File: src/rtl/hamming_serial_rx.sv
// Serial Hamming(12,8) frame receiver: start bit, 12 codeword bits (position 1 first), stop bit.
// Define HAMMING_SERIAL_RX_STATS_EN to add saturating corr_count / drop_count outputs.
module hamming_serial_rx #(
    parameter int unsigned BIT_CYCLES = 4
) (
    input  logic        clk,
    input  logic        rst,
    input  logic        rx,
    output logic [7:0]  data_out,
    output logic        out_valid,
    input  logic        out_ready,
    output logic        err_corrected,
    output logic        err_uncorr,
    output logic        err_frame,
    output logic        overrun
`ifdef HAMMING_SERIAL_RX_STATS_EN
    ,
    output logic [15:0] corr_count,
    output logic [15:0] drop_count
`endif
);

    localparam int unsigned CW = (BIT_CYCLES > 2) ? $clog2(BIT_CYCLES) : 2;
    localparam logic [CW-1:0] HALF_LAST = CW'(BIT_CYCLES / 2 - 1);
    localparam logic [CW-1:0] BIT_LAST  = CW'(BIT_CYCLES - 1);

    typedef enum logic [1:0] {IDLE, START, DATA, STOP} state_t;

    state_t         state;
    logic           rx_meta, rx_s, rx_prev;
    logic [CW-1:0]  cyc_cnt;
    logic [3:0]     bit_cnt;
    logic [11:0]    shreg;

    logic [3:0]     syn;
    logic [11:0]    fixed;
    logic [7:0]     dec_byte;
    logic           syn_bad;

    always_comb begin
        syn   = '0;
        fixed = shreg;
        for (int unsigned i = 0; i < 12; i++) begin
            if (shreg[i]) syn = syn ^ 4'(i + 1);
        end
        // A syndrome of 13..15 matches no position, so nothing is flipped.
        for (int unsigned i = 0; i < 12; i++) begin
            if (syn == 4'(i + 1)) fixed[i] = ~shreg[i];
        end
        syn_bad  = (syn >= 4'd13);
        dec_byte = {fixed[11], fixed[10], fixed[9], fixed[8],
                    fixed[6], fixed[5], fixed[4], fixed[2]};
    end

    always_ff @(posedge clk or negedge rst) begin
        if (!rst) begin
            rx_meta       <= 1'b1;
            rx_s          <= 1'b1;
            rx_prev       <= 1'b1;
            state         <= IDLE;
            cyc_cnt       <= '0;
            bit_cnt       <= '0;
            shreg         <= '0;
            data_out      <= '0;
            out_valid     <= 1'b0;
            err_corrected <= 1'b0;
            err_uncorr    <= 1'b0;
            err_frame     <= 1'b0;
            overrun       <= 1'b0;
        end else begin
            rx_meta       <= rx;
            rx_s          <= rx_meta;
            rx_prev       <= rx_s;
            err_corrected <= 1'b0;
            err_uncorr    <= 1'b0;
            err_frame     <= 1'b0;
            overrun       <= 1'b0;

            if (out_valid && out_ready) out_valid <= 1'b0;

            unique case (state)
                IDLE: begin
                    cyc_cnt <= '0;
                    bit_cnt <= '0;
                    if (!rx_s && rx_prev) state <= START;
                end
                START: begin
                    if (cyc_cnt == HALF_LAST) begin
                        cyc_cnt <= '0;
                        state   <= rx_s ? IDLE : DATA;
                    end else begin
                        cyc_cnt <= cyc_cnt + 1'b1;
                    end
                end
                DATA: begin
                    if (cyc_cnt == BIT_LAST) begin
                        cyc_cnt         <= '0;
                        shreg[bit_cnt]  <= rx_s;
                        bit_cnt         <= bit_cnt + 1'b1;
                        if (bit_cnt == 4'd11) state <= STOP;
                    end else begin
                        cyc_cnt <= cyc_cnt + 1'b1;
                    end
                end
                STOP: begin
                    if (cyc_cnt == BIT_LAST) begin
                        cyc_cnt <= '0;
                        state   <= IDLE;
                        if (!rx_s) begin
                            err_frame <= 1'b1;
                        end else if (syn_bad) begin
                            err_uncorr <= 1'b1;
                        end else if (!out_valid || out_ready) begin
                            // Load wins over a same-edge handshake, keeping out_valid high.
                            data_out      <= dec_byte;
                            out_valid     <= 1'b1;
                            err_corrected <= (syn != 4'd0);
                        end else begin
                            overrun <= 1'b1;
                        end
                    end else begin
                        cyc_cnt <= cyc_cnt + 1'b1;
                    end
                end
                default: state <= IDLE;
            endcase
        end
    end

`ifdef HAMMING_SERIAL_RX_STATS_EN
    logic [1:0]  drop_inc;
    logic [16:0] drop_sum;

    always_comb begin
        drop_inc = 2'({1'b0, err_uncorr}) + 2'({1'b0, err_frame}) + 2'({1'b0, overrun});
        drop_sum = {1'b0, drop_count} + 17'(drop_inc);
    end

    always_ff @(posedge clk or negedge rst) begin
        if (!rst) begin
            corr_count <= '0;
            drop_count <= '0;
        end else begin
            if (err_corrected && (corr_count != '1)) corr_count <= corr_count + 1'b1;
            drop_count <= drop_sum[16] ? '1 : drop_sum[15:0];
        end
    end
`endif

endmodule

File: config.mk
export PLATFORM = asap7
export DESIGN_NAME = hamming_serial_rx
export DESIGN_NICKNAME = d
export VERILOG_FILES = /design/src/rtl/hamming_serial_rx.sv
export SDC_FILE = /design/constraint.sdc
export NUM_CORES = 1
export LEC_CHECK = 0
export BUFFER_PORTS_ARGS = -buffer_cell BUFx2_ASAP7_75t_R
export CAP_MARGIN = 20
export CORE_MARGIN = 1.2
export CORE_UTILIZATION = 29
export CORNER = TC
export DETAILED_ROUTE_END_ITERATION = 16
export PLACE_DENSITY = 0.45
export SKIP_LAST_GASP = 1
export SYNTH_ARGS = -nofsm -noshare
export SYNTH_HDL_FRONTEND = slang
export SYNTH_SLANG_ARGS = --single-unit
File: constraint.sdc
# times in ps, capacitances in fF
create_clock -name clk -period 570 [get_ports clk]
set_input_delay 114 -clock clk [delete_from_list [all_inputs] [get_ports clk]]
set_output_delay 114 -clock clk [all_outputs]
set_load 0.5 [all_outputs]
## Word-level counts from Yosys, hierarchy flattened

Cells that the tools add are included.

- Output and inout bits: 13
- Bits in latches: 0
- Logic and storage cells: 129
- Register bits after elaboration: 36
- Memories kept: 0
- Bits in read-only memories: 0
- Bits in writable memories: 0
- Input port bits: 4

- Divide/modulo/power cells: 0
- Magnitude comparators: 3
- Add/sub/neg operators: 2
- Shift operators: 0
- Reductions and logical operators: 14
- Equality and inequality tests: 19
- Multiplexer cells: 58
- $mul: 0
- Bitwise operators: 20

Operators with widths:

| operator | count |
|---|---|
| $mux 1 | 33 |
| $mux 4 | 6 |
| $eq 4x4->1 const B | 5 |
| $mux 2 | 10 |
| $bwmux 12 | 1 |
| $eq 4x3->1 const B | 3 |
| $mux 3 | 4 |
| $not 2->2 | 6 |
| $ne 2x2->1 const B | 5 |
| $reduce_and 5->1 | 2 |
| $not 1->1 | 9 |
| $pmux 2 s4 | 1 |
| $pmux 4 s2 | 1 |
| $eq 2x2->1 const B | 3 |
| $not 3->3 | 2 |
| $pmux 2 s3 | 1 |
| $lt 4x5->1 const B | 1 |
| $add 4x1->4 const B | 1 |
| $demux 1 s4 | 1 |
| $eq 2x1->1 const B | 2 |
| $eq 4x2->1 const B | 1 |
| $ge 4x1->1 const B | 1 |
| $ge 4x4->1 const B | 1 |
| $reduce_and 2->1 | 2 |
| other kinds (9) | 14 |

## Longest topological paths before layout

Gate-level depths: netlist (run 1).

- Word-level depth: 26
- Mapped depth: 8
- Depth with buffers taken out: 6

## Worst setup path before layout (run 1)

No wires, ideal clock.

- Path kind: flip-flop to flip-flop
- Start: reg shreg[10]
- End: reg data_out[1]
- Required time: 543.1 ps
- Setup slack: 241.0 ps
- Period minus slack after synthesis: 329.0 ps
- Cell stages (with the launch flop): 8
- Data arrival time: 302.1 ps
- Path buffers: 1
- Setup time: 26.9 ps
- Cells stage by stage: DFFASRHQNx1 -> XOR2x2 -> XNOR2x1 -> XNOR2x1 -> OA211x2 -> BUFx6f -> OR5x1 -> OAI21x1

- Longest elaborated chain between the ends: 6
- Elaborated cells between the ends (all ways): 8
- Those cells by class: order compare: 1; eq/ne: 1; mux: 3; bitwise: 2; reduce/logical: 1

Ends and longest elaborated chain:

| element | line | source |
|---|---|---|
| start, declared | 33 | `logic [11:0] shreg;` |
| start signal, assigned by index | 98 | `shreg[bit_cnt] <= rx_s;` |
| $mux 4 (*) | 44 | `if (shreg[i]) syn = syn ^ 4'(i + 1);` |
| $not 2->2 (no source line) | -- |  |
| $mux 4 (*) | 44 |  |
| $ge 4x4->1 | 50 | `syn_bad = (syn >= 4'd13);` |
| $not 1->1 (no source line) | -- |  |
| $reduce_and 5->1 (no source line) | -- |  |
| end signal, assigned | 115 | `data_out <= dec_byte;` |
| end, declared | 9 | `output logic [7:0] data_out,` |

Every way passes the cells marked *; elsewhere a longest branch is shown, timed or not.
A chain may end at the register's enable or synchronous reset.

## Worst setup path after layout (run 1)

- Start: reg shreg[6]
- End: reg data_out[1]

- Longest elaborated chain between the ends: 11
- Elaborated cells between the ends (all ways): 15
- Those cells by class: order compare: 1; eq/ne: 1; mux: 7; bitwise: 5; reduce/logical: 1

Ends and longest elaborated chain:

| element | line |
|---|---|
| $mux 3 (*) | 44 |
| $mux 4 (*) | 44 |
| $not 2->2 (no source line) / $mux 4 (equally long branches) | -- |
| $mux 4 (*) (2 in a row) | 44 |
| $not 3->3 (no source line) | -- |
| $mux 4 (*) (2 in a row) | 44 |
| $ge 4x4->1 | 50 |
| $not 1->1 (no source line) | -- |
| $reduce_and 5->1 (no source line) | -- |

Marked as above.

==> metrics.md, run 1 <==
| Metric | Value |
|---|---|
| Status | `complete, no violations` |
| Pre-antenna DRT Iters | `3` |
| Final Skew | `5.82 ps` |
| Area Overhead vs Synth | `14.8%` |
| Starting Density | `29.7%` |
| Most common cell in the netlist | `DFFASRHQNx1` |
| Largest fanout on the critical path | `9` |
| Via count | `1,936` |
| Gate power share | `44.2%` |
| Fill cells | `531` |
| Sw Ratio | `42.5%` |
| Setup TNS | `0 ps` |
| Antenna Violating Nets Remaining | `0` |
| Sequential cell area | `13.6 um^2` |
| Share of layout cells above drive strength 1 | `31.4%` |
| Seq/Total Area, Yosys | `43.0%` |
| RSZ-0062 raised after global routing | `no` |
| Num ports | `17` |
| Cell area after synthesis | `31.8 um^2` |
| Clock Pin Slew Worst Setup and Hold Paths | `36 ps` |
| R2r startpoint | `shreg[6]` |
| Maximum VDD drop | `0.00165 V` |
| Internal reg-to-reg setup slack | `226 ps` |
| WL/cell | `1.66 um` |
| Count of different cell masters after synthesis | `28` |
| CP Capture Point | `data_out[1]` |
| Multi-input gate area | `16.0 um^2` |
| Via/cell ratio | `5.85` |
| Inserted Diodes | `0` |
| Wire length on M4 | `24 um` |
| Die area | `166 um^2` |
| First-pass GRT wire length | `919 um` |
| Maxcap violations | `0` |
| Commonest cells in the netlist | `DFFASRHQNx1, INVx1, XNOR2x2` |
| Synth Warn # | `1` |
| Nets | `258` |
| Detailed placement HPWL | `404 um` |
| DRC viols | `0` |
| Avg Cell Area, Syn | `0.153 um^2` |
| R2R depth | `6` |
| Row count | `38` |
| M2 wire length | `243 um` |
| Main flop type after synthesis | `DFFASRHQNx1` |
| Die H | `12.9 um` |
| CTS Buffer Depth | `2` |
| CTS tree | `built` |
| Final setup viols | `0` |
| Top post-synthesis cells by area | `DFFASRHQNx1, XNOR2x2, OA31x2` |
| CP startpoint | `shreg[6]` |
| Worst skew pair latency | `55 ps` |
| Least-Margin Pin Slew | `170 ps` |
| Crit end category | `register` |
| Ys async rst share | `100%` |
| WS Path Type | `register to register` |
| Hold Vio Cnt, Final | `0` |
| Port bufs | `16` |
| Clock sink count | `36` |
| Root buf cell | `BUFx2` |
| Htree depth | `2` |
| Post_cts resized | `0` |
| Worst endpoint data arrival time | `381 ps` |
| Count of final max-slew check failures | `0` |
| Post-CTS Setup Bufs | `0` |
| Die width | `12.9 um` |
| Hold-fix buffers at CTS | `0` |
| Core Footprint | `107 um^2` |
| R2R Path End | `data_out[1]` |
| Tightest Hold Check Type | `register to register` |
| Max_slew headroom | `47.0%` |
| Pint | `0.140 mW` |
| Yosys top cell by area | `DFFASRHQNx1` |
| GRT Total Usage | `4.30%` |
| Synth Instances | `207` |
| Clock power share | `18.9%` |
| Max Clock Freq | `2910 MHz` |
| RD Place Congestion | `0.497` |
| PD cells | `6660 nW/um^2` |
| CTS Buf Count | `5` |
| DR iter-0 viols | `50` |
| Placed Cells | `323` |
| Final min period | `344 ps` |
| Register bit count reported by yosys | `36` |
| Worst EP required | `607 ps` |
| Overflow after GRT | `0` |
| Non-Filler Instances | `331` |
| Reg power frac | `37.0%` |
| Total Routed Length | `548 um` |
| Final Cycle Share | `60.4%` |
| Top-area cell type share of the netlist area | `43.0%` |
| Lkg Pwr | `26.2 nW` |
| Vias in the first global route | `1,843` |
| Sw Pwr | `0.103 mW` |
| M3 Wirelength | `271 um` |
| Largest net degree at the start of global routing | `37` |
| Startpoint Class | `register` |
==> registers in the layout (all words and copies together), names as in the netlist <==
| register | cells |
|---|---|
| err_uncorr | 1 |
| shreg | 12 |
| state | 2 |
| bit_cnt | 4 |
| data_out | 8 |
| out_valid | 1 |
| rx_s | 1 |
| overrun | 1 |
| err_frame | 1 |
| rx_prev | 1 |
| err_corrected | 1 |
| rx_meta | 1 |
| cyc_cnt | 2 |
==> per-stage QoR <==
| step | power (mW) | instance area (um^2) | hold slack [ps] | setup WS, ps | util [%] |
|---|---|---|---|---|---|
| after floorplan | 0.189 | 33.3 | 46.6 | 241 | - |
| after global placement | 0.200 | 35.7 | 47.8 | 227 | 33.4 |
| after detailed placement | 0.200 | 35.7 | 48.2 | 225 | 33.4 |
| after CTS | 0.246 | 36.5 | 45.9 | 224 | 34.1 |
| after global routing | 0.256 | 36.5 | 47.1 | 216 | 34.1 |
| final | 0.243 | 36.5 | 45.0 | 226 | 34.1 |
==> per-layer routing <==
layer  GRT usage [%]  up-vias  part of all wire [%]
M1                 -      747                     -
M2              10.3     1122                    44
M3              8.27       56                    49
M4              1.32       11                   4.4
M5              1.09        0                   1.6
M6                 0        0                     0
M7                 0        -                     0
==> how the worst min path moves through the flow <==
stage | start | endpoint | slack, ps | cells past startpoint
floorplan | rx_meta | rx_s | 47 | 1
global placement | rx_meta | rx_s | 48 | 1
detailed placement | rx_meta | rx_s | 48 | 1
CTS | rx_meta | rx_s | 46 | 1
global route | rx_meta | rx_s | 47 | 1
finish | rx_meta | rx_s | 45 | 1
==> placed cells by master (no fill, tap or decap) <==
master | Yosys | routed
TIEHIx1 | 1 | 36
INVx3 | 0 | 1
XNOR2x1 | 5 | 5
AO21x1 | 9 | 9
BUFx2 | 9 | 21
OA21x2 | 3 | 3
AOI22x1 | 1 | 1
XOR2x2 | 5 | 5
AND4x1 | 6 | 6
OAI21x1 | 2 | 2
AO211x2 | 1 | 1
DFFASRHQNx1 | 36 | 36
AO21x2 | 7 | 7
AND3x1 | 16 | 16
NOR2x1 | 6 | 6
INVx1 | 25 | 25
AND4x2 | 4 | 4
AO32x1 | 2 | 2
NAND2x1 | 13 | 13
AOI21x1 | 12 | 12
BUFx10 | 0 | 1
INVx4 | 0 | 1
OA31x2 | 8 | 8
OA211x2 | 3 | 3
OR4x2 | 1 | 1
XNOR2x2 | 17 | 17
AND5x1 | 1 | 1
AND2x2 | 7 | 7
OR5x1 | 2 | 2
OR3x1 | 3 | 3
==> worst max-delay path: stages, from the launching register on <==
cell         delay [ps]
DFFASRHQNx1          88
XNOR2x1              36
XNOR2x2              47
XOR2x2               34
OA211x2              56
OR5x1                55
OAI21x1              10
==> power by group through the flow <==
stage	logic [mW]	registers (mW)	clock network, mW
after floorplan	0.112	0.0772	0
after global placement	0.108	0.0924	0
after detailed placement	0.108	0.0923	0
after CTS	0.108	0.0903	0.0473
after global routing	0.114	0.0917	0.0500
final	0.107	0.0898	0.0459
==> logic make-up after synthesis <==
logic type | synth area share [%]
flip-flops | 43.0
AO/OA/AOI/OAI | 19.4
AND/OR/NAND/NOR | 17.3
XOR/XNOR | 13.9
other | 0.138
buffers and inverters | 6.42
==> final cells by class <==
type	instances	area share (%)
Tap cell	76	6.08
Multi-Input combinational cell	134	44.0
Tie cell	36	4.32
Inverter	25	3.00
Clock inverter	2	0.440
Timing Repair Buffer	16	3.20
Sequential cell	36	37.4
Clock buffer	6	1.56
Note: power is estimated with default switching activity, not from simulation.
==> run 2: changes to the inputs <==
- PLACE_DENSITY: 0.45 -> 0.47
- clock period: 570 -> 300 ps (I/O delays scaled with it)
==> metrics.md, run 2 (synthesis gave the netlist of run 1 again) <==
| Metric | Value |
|---|---|
| Final hold slack | `18.2 ps (was 45.0 ps)` |
| M3 global-route usage | `9.23% (was 8.27%)` |
| Overflow after GRT | `0 (unchanged)` |
| Count of final max-slew check failures | `0 (unchanged)` |
| Largest fanout on the critical path | `8 (was 9)` |
| Htree depth | `2 (unchanged)` |
| WS Path Type | `register to register (unchanged)` |
| Place WS | `-14.3 ps (was 225 ps)` |
| Inserted Diodes | `0 (unchanged)` |
| Status | `finished, violations left (was complete, no violations)` |
| Final Skew | `4.65 ps (was 5.82 ps)` |
| Post_cts resized | `0 (unchanged)` |
| RD Place Congestion | `0.520 (was 0.497)` |
| Most frequent cells in the layout | `DFFASRHQNx1, TIEHIx1, BUFx3, INVx1, BUFx2 (was DFFASRHQNx1, TIEHIx1, INVx1, BUFx2, XNOR2x2)` |
| Worst endpoint data arrival time | `348 ps (was 381 ps)` |
| Area Overhead vs Synth | `26.8% (was 14.8%)` |
| Largest Register | `shreg (unchanged)` |
| Largest register FFs | `12 (unchanged)` |
| Antenna Violating Nets Remaining | `0 (unchanged)` |
| R2r startpoint | `shreg[6] (unchanged)` |
| Via count | `2,097 (was 1,936)` |
| RSZ-0062 raised after global routing | `yes (was no)` |
| Clock Pin Slew Worst Setup and Hold Paths | `34 ps (was 36 ps)` |
| Max Clock Freq | `3220 MHz (was 2910 MHz)` |
| Pre-antenna DRT Iters | `3 (unchanged)` |
| Worst hold endpoint | `rx_meta (was rx_s)` |
| Worst path slowest cell | `DFFASRHQNx1 (unchanged)` |
| Tot Pwr | `0.504 mW (was 0.243 mW)` |
| Largest regs | `shreg: 12 flops, data_out: 8 flops, bit_cnt: 4 flops (unchanged)` |
| R2R Path End | `data_out[6] (was data_out[1])` |
| Detailed placement HPWL | `447 um (was 404 um)` |
| Least-Margin Pin Slew | `128 ps (was 170 ps)` |
| Clock sink count | `36 (unchanged)` |
| Maxcap violations | `0 (unchanged)` |
| Max_slew headroom | `59.9% (was 47.0%)` |
| Critical path buffers and inverters | `1 (was 0)` |
| Die area | `166 um^2 (unchanged)` |
| Lkg Pwr | `34.0 nW (was 26.2 nW)` |
| Most Crowded Layer GR | `M2 (unchanged)` |
| Maximum VDD drop | `0.00361 V (was 0.00165 V)` |
| Share of layout cells above drive strength 1 | `40.7% (was 31.4%)` |
| Core Footprint | `107 um^2 (unchanged)` |
| First-pass GRT wire length | `971 um (was 919 um)` |
| R2R depth | `7 (was 6)` |
| Final min period | `311 ps (was 344 ps)` |
| CTS Buf Count | `5 (unchanged)` |
| Hold Path Depth | `2 (was 1)` |
| Final setup viols | `8 (was 0)` |
| Nets | `298 (was 258)` |
| CTS tree | `built (unchanged)` |
| Total Routed Length | `589 um (was 548 um)` |
| Routing usage on M4 | `1.52% (was 1.32%)` |
| Hold Vio Cnt, Final | `0 (unchanged)` |
| Vias in the first global route | `1,962 (was 1,843)` |
| M2 Use GR | `10.6% (was 10.3%)` |
| WL/cell | `1.59 um (was 1.66 um)` |
| DR iter-0 viols | `56 (was 50)` |
| Cell family with most CP delay | `XOR/XNOR gates (unchanged)` |
| Hold path start | `rx (was rx_meta)` |
| Worst skew pair latency | `53 ps (was 55 ps)` |
| Tightest Hold Check Type | `primary input to register (was register to register)` |
| Final Cycle Share | `104% (was 60.4%)` |
| Largest net degree at the start of global routing | `27 (was 37)` |
| CTS Buffer Depth | `2 (unchanged)` |
| Die width | `12.9 um (unchanged)` |
| Crit end category | `register (unchanged)` |
| GRT Total Usage | `4.60% (was 4.30%)` |
| Starting Density | `29.7% (unchanged)` |
| Row count | `38 (unchanged)` |
| Internal reg-to-reg setup slack | `-11 ps (was 226 ps)` |
| Startpoint Class | `register (unchanged)` |
| PD cells | `12,500 nW/um^2 (was 6660 nW/um^2)` |
| Worst EP required | `337 ps (was 607 ps)` |
| Setup TNS | `-75.8 ps (was 0 ps)` |
| DRC viols | `0 (unchanged)` |
| Via/cell ratio | `5.65 (was 5.85)` |
| Worst Setup Slack, final | `-10.8 ps (was 226 ps)` |
| Critical path's largest stage delay | `81 ps (was 88 ps)` |
| CP cell instances | `XNOR2x1 -> XNOR2x2 -> XOR2x2 -> OA211x2 -> BUFx6f -> OA31x2 -> AO21x2 (was XNOR2x1 -> XNOR2x2 -> XOR2x2 -> OA211x2 -> OR5x1 -> OAI21x1)` |
| Num ports | `17 (unchanged)` |
| Failing checks | `negative setup slack` |
| Port bufs | `16 (unchanged)` |
| Die H | `12.9 um (unchanged)` |
| Root buf cell | `BUFx2 (unchanged)` |
-- run 2: how the worst max path moves through the flow --
| stage | end | from | slack, ps | cells past startpoint |
|---|---|---|---|---|
| floorplan | data_out[1] | shreg[10] | -29 | 7 |
| global route | data_out[6] | shreg[6] | -20 | 7 |
| global placement | data_out[6] | shreg[6] | -15 | 6 |
| CTS | data_out[6] | shreg[6] | -15 | 7 |
| finish | data_out[6] | shreg[6] | -11 | 7 |
| detailed placement | data_out[4] | shreg[6] | -14 | 6 |
-- run 2: power by group --
group / switching (mW) / total, mW / internal [mW]
combinational: 0.134 / 0.265 / 0.132
clock: 0.0484 / 0.0890 / 0.0406
sequential: 0.0182 / 0.149 / 0.131
-- run 2: metal layers --
metal  vias up  wire (um)  share of wire, %
M1         832          -                 -
M2        1193        248                42
M3          61        298                51
M4          11         34               5.8
M5           0          8               1.4
M6           0          0                 0
M7           -          0                 0
-- run 2: through the flow --
step	util [%]	area (um^2)	std cells
final	37.7	40.3	371
after CTS	37.4	40.0	368
after global routing	37.7	40.3	371
after detailed placement	36.5	39.0	358
after global placement	36.5	39.0	358
after floorplan	-	33.4	242
-- run 2: worst reg2reg max path: cells and delay by family (launching register included) --
kind,cells,stage delay (ps)
XOR/XNOR,3,115
flip-flops,1,81
AO/OA/AOI/OAI,3,76
buffers and inverters,1,23
-- run 2: final cells by class --
cell class | instances | area (um^2)
clock buffer | 7 | 0.714
clock inverter | 1 | 0.0729
fill | 526 | 66.7
inverter | 25 | 1.09
multi-input combinational | 135 | 16.2
sequential | 36 | 13.6
tap | 76 | 2.22
tie | 36 | 1.57
timing repair buffer | 55 | 4.74
-- run 2: what timing repair did --
item                                    in CTS  in global routing
hold endpoints to repair                     1                  0
pin swaps                                    7                  1
endpoints found under the setup margin       9                  9
gates cloned                                 1                  0
setup buffers                                0                  3
hold buffers                                 1                  0
==> run 3: changes to the inputs <==
- GPL_TIMING_DRIVEN: default -> 0
- SETUP_SLACK_MARGIN: default -> 5.0
==> metrics.md, run 3 (synthesis gave the netlist of run 1 again) <==
| Metric | Value |
|---|---|
| Worst Setup Slack, final | `-16.1 ps (was -10.8 ps)` |
| Num ports | `17 (unchanged)` |
| Port bufs | `16 (unchanged)` |
| Clock sink count | `36 (unchanged)` |
| Die H | `12.9 um (unchanged)` |
| Largest register FFs | `12 (unchanged)` |
| Critical path's largest stage delay | `79 ps (was 81 ps)` |
| Most frequent cells in the layout | `DFFASRHQNx1, TIEHIx1, BUFx2, BUFx3, INVx1 (was DFFASRHQNx1, TIEHIx1, BUFx3, INVx1, BUFx2)` |
| Lkg Pwr | `33.4 nW (was 34.0 nW)` |
| First-pass GRT wire length | `919 um (was 971 um)` |
| Pint | `0.294 mW (was 0.303 mW)` |
| Final min period | `316 ps (was 311 ps)` |
| Count of final max-slew check failures | `0 (unchanged)` |
| Sw Pwr | `0.206 mW (was 0.200 mW)` |
| Clock power share | `17.2% (was 17.7%)` |
| CP cell instances | `XNOR2x2 -> XNOR2x2 -> XNOR2x2 -> AO211x2 -> OA211x2 -> BUFx6f -> OAI21x1 (was XNOR2x1 -> XNOR2x2 -> XOR2x2 -> OA211x2 -> BUFx6f -> OA31x2 -> AO21x2)` |
| Row count | `38 (unchanged)` |
| Core Footprint | `107 um^2 (unchanged)` |
| Gate power share | `54.2% (was 52.7%)` |
| M3 Wirelength | `296 um (was 298 um)` |
| Final setup viols | `9 (was 8)` |
| Top Layer Used | `M5 (unchanged)` |
| Pre-antenna DRT Iters | `3 (unchanged)` |
| Die width | `12.9 um (unchanged)` |
| Total Routed Length | `564 um (was 589 um)` |
| Maxcap violations | `0 (unchanged)` |
| Nets | `296 (was 298)` |
| Largest fanout on the critical path | `4 (was 8)` |
| GRT Total Usage | `4.28% (was 4.60%)` |
| Sw Ratio | `41.2% (was 39.8%)` |
| Share of layout cells above drive strength 1 | `41.0% (was 40.7%)` |
| Failing checks | `negative setup slack (unchanged)` |
| Area Overhead vs Synth | `25.8% (was 26.8%)` |
| Max Clock Freq | `3160 MHz (was 3220 MHz)` |
| Hold path start | `rx (unchanged)` |
| R2r startpoint | `shreg[11] (was shreg[6])` |
| M2 wire length | `229 um (was 248 um)` |
| Tightest Hold Check Type | `primary input to register (unchanged)` |
| RSZ-0062 raised after global routing | `yes (unchanged)` |
| Via/cell ratio | `5.55 (was 5.65)` |
| Largest regs | `shreg: 12 flops, data_out: 8 flops, bit_cnt: 4 flops (unchanged)` |
| Cell family with most CP delay | `XOR/XNOR gates (unchanged)` |
| WL/cell | `1.53 um (was 1.59 um)` |
| Worst endpoint data arrival time | `350 ps (was 348 ps)` |
| Worst path slowest cell | `DFFASRHQNx1 (unchanged)` |
| Reg power frac | `28.6% (was 29.7%)` |
| Place WS | `-48.1 ps (was -14.3 ps)` |
| Max_slew headroom | `48.6% (was 59.9%)` |
| Status | `finished, violations left (unchanged)` |
| Largest Register | `shreg (unchanged)` |
| Crit end category | `register (unchanged)` |
| Worst EP required | `334 ps (was 337 ps)` |
| Least-Margin Pin Slew | `164 ps (was 128 ps)` |
| Internal reg-to-reg setup slack | `-16 ps (was -11 ps)` |
| Tot Pwr | `0.501 mW (was 0.504 mW)` |
| WS Path Type | `register to register (unchanged)` |
| Largest net degree at the start of global routing | `37 (was 27)` |
| DR iter-0 viols | `28 (was 56)` |
| Hold Vio Cnt, Final | `0 (unchanged)` |
| Startpoint Class | `register (unchanged)` |
| Vias in the first global route | `1,930 (was 1,962)` |
| CTS Buf Count | `5 (unchanged)` |
| Critical path buffers and inverters | `1 (unchanged)` |
| CTS tree | `built (unchanged)` |
| Final Cycle Share | `105% (was 104%)` |
| Starting Density | `29.7% (unchanged)` |
| Final Skew | `6.18 ps (was 4.65 ps)` |
| Antenna Violating Nets Remaining | `0 (unchanged)` |
| Worst skew pair latency | `55 ps (was 53 ps)` |
| Maximum VDD drop | `0.00319 V (was 0.00361 V)` |
| Via count | `2,049 (was 2,097)` |
| Die area | `166 um^2 (unchanged)` |
| Inserted Diodes | `0 (unchanged)` |
| Htree depth | `2 (unchanged)` |
| Detailed placement HPWL | `403 um (was 447 um)` |
| CP startpoint | `shreg[11] (was shreg[6])` |
| Overflow after GRT | `0 (unchanged)` |
| Clock Pin Slew Worst Setup and Hold Paths | `39 ps (was 34 ps)` |
| PD cells | `12,500 nW/um^2 (about the same)` |
| DRC viols | `0 (unchanged)` |
| CTS Buffer Depth | `2 (unchanged)` |
| RD Place Congestion | `0.493 (was 0.520)` |
| Wire length on M4 | `29 um (was 34 um)` |
| CP most frequent cell | `XNOR2x2` |
| Root buf cell | `BUFx2 (unchanged)` |
==> run 3: cell count changes in the layout (fill, tap and decap cells not counted) <==
cell,before,now
INVx4,0,1
BUFx3,35,26
BUFx2,22,30
BUFx10,0,1
NOR2x1,6,5
INVx1,25,24
OA211x2,4,3
NOR2x2,0,1
INVx2,0,1
BUFx8,2,0
==> run 3: cell type report <==
| class | count | area (um^2) |
|---|---|---|
| inverter | 25 | 1.11 |
| tie | 36 | 1.57 |
| sequential | 36 | 13.6 |
| timing repair buffer | 44 | 3.72 |
| clock inverter | 2 | 0.160 |
| fill | 560 | 67.0 |
| clock buffer | 6 | 0.569 |
| buffer | 10 | 0.816 |
| multi-input combinational | 134 | 16.2 |
| tap | 76 | 2.22 |
==> run 3: metrics by stage <==
| step | hold slack, ps | area [um^2] | TNS [ps] | cells | util (%) |
|---|---|---|---|---|---|
| 6_report | 15.9 | 40.0 | -99.7 | 369 | 37.4 |
| 5_1_grt | 12.6 | 40.0 | -142 | 369 | 37.4 |
| 4_1_cts | 14.3 | 39.7 | -137 | 366 | 37.1 |
| 3_5_place_dp | 47.8 | 36.7 | -261 | 334 | 34.4 |
| 3_3_place_gp | 47.3 | 36.7 | -250 | 334 | 34.4 |
| 2_1_floorplan | 33.3 | 33.4 | -86.3 | 242 | - |
==> run 3: routing by layer <==
metal / track usage, % / vias to the layer above
M1: - / 824
M2: 9.42 / 1156
M3: 9.10 / 61
M4: 1.28 / 8
M5: 0.942 / 0
M6: 0 / 0
M7: 0 / -
==> run 3: final timing paths <==
| path | to | depth (start not counted) |
|---|---|---|
| worst min register to register | rx_s | 1 |
| max in group asynchronous | rx_s | 1 |
| worst min-delay path | rx_meta | 2 |
| min in group asynchronous | overrun | 1 |
| worst max-delay path | data_out[1] | 7 |
| worst max register to register | data_out[1] | 7 |
==> run 3: timing repair <==
action                                  in CTS  in global routing
resized for setup                            3                  2
hold buffers                                 1                  0
pin swaps                                   12                 20
hold endpoints to repair                     1                  0
gates cloned                                 1                  0
setup buffers                               22                  4
endpoints found under the setup margin      16                 13
==> run 3: power groups by stage <==
| stage | Sequential (mW) | Combinational [mW] | Clock (mW) |
|---|---|---|---|
| after detailed placement | 0.149 | 0.244 | 0 |
| after CTS | 0.143 | 0.270 | 0.0889 |
| after global placement | 0.149 | 0.245 | 0 |
| final | 0.143 | 0.271 | 0.0863 |
| after floorplan | 0.147 | 0.214 | 0 |
| after global routing | 0.145 | 0.285 | 0.0923 |
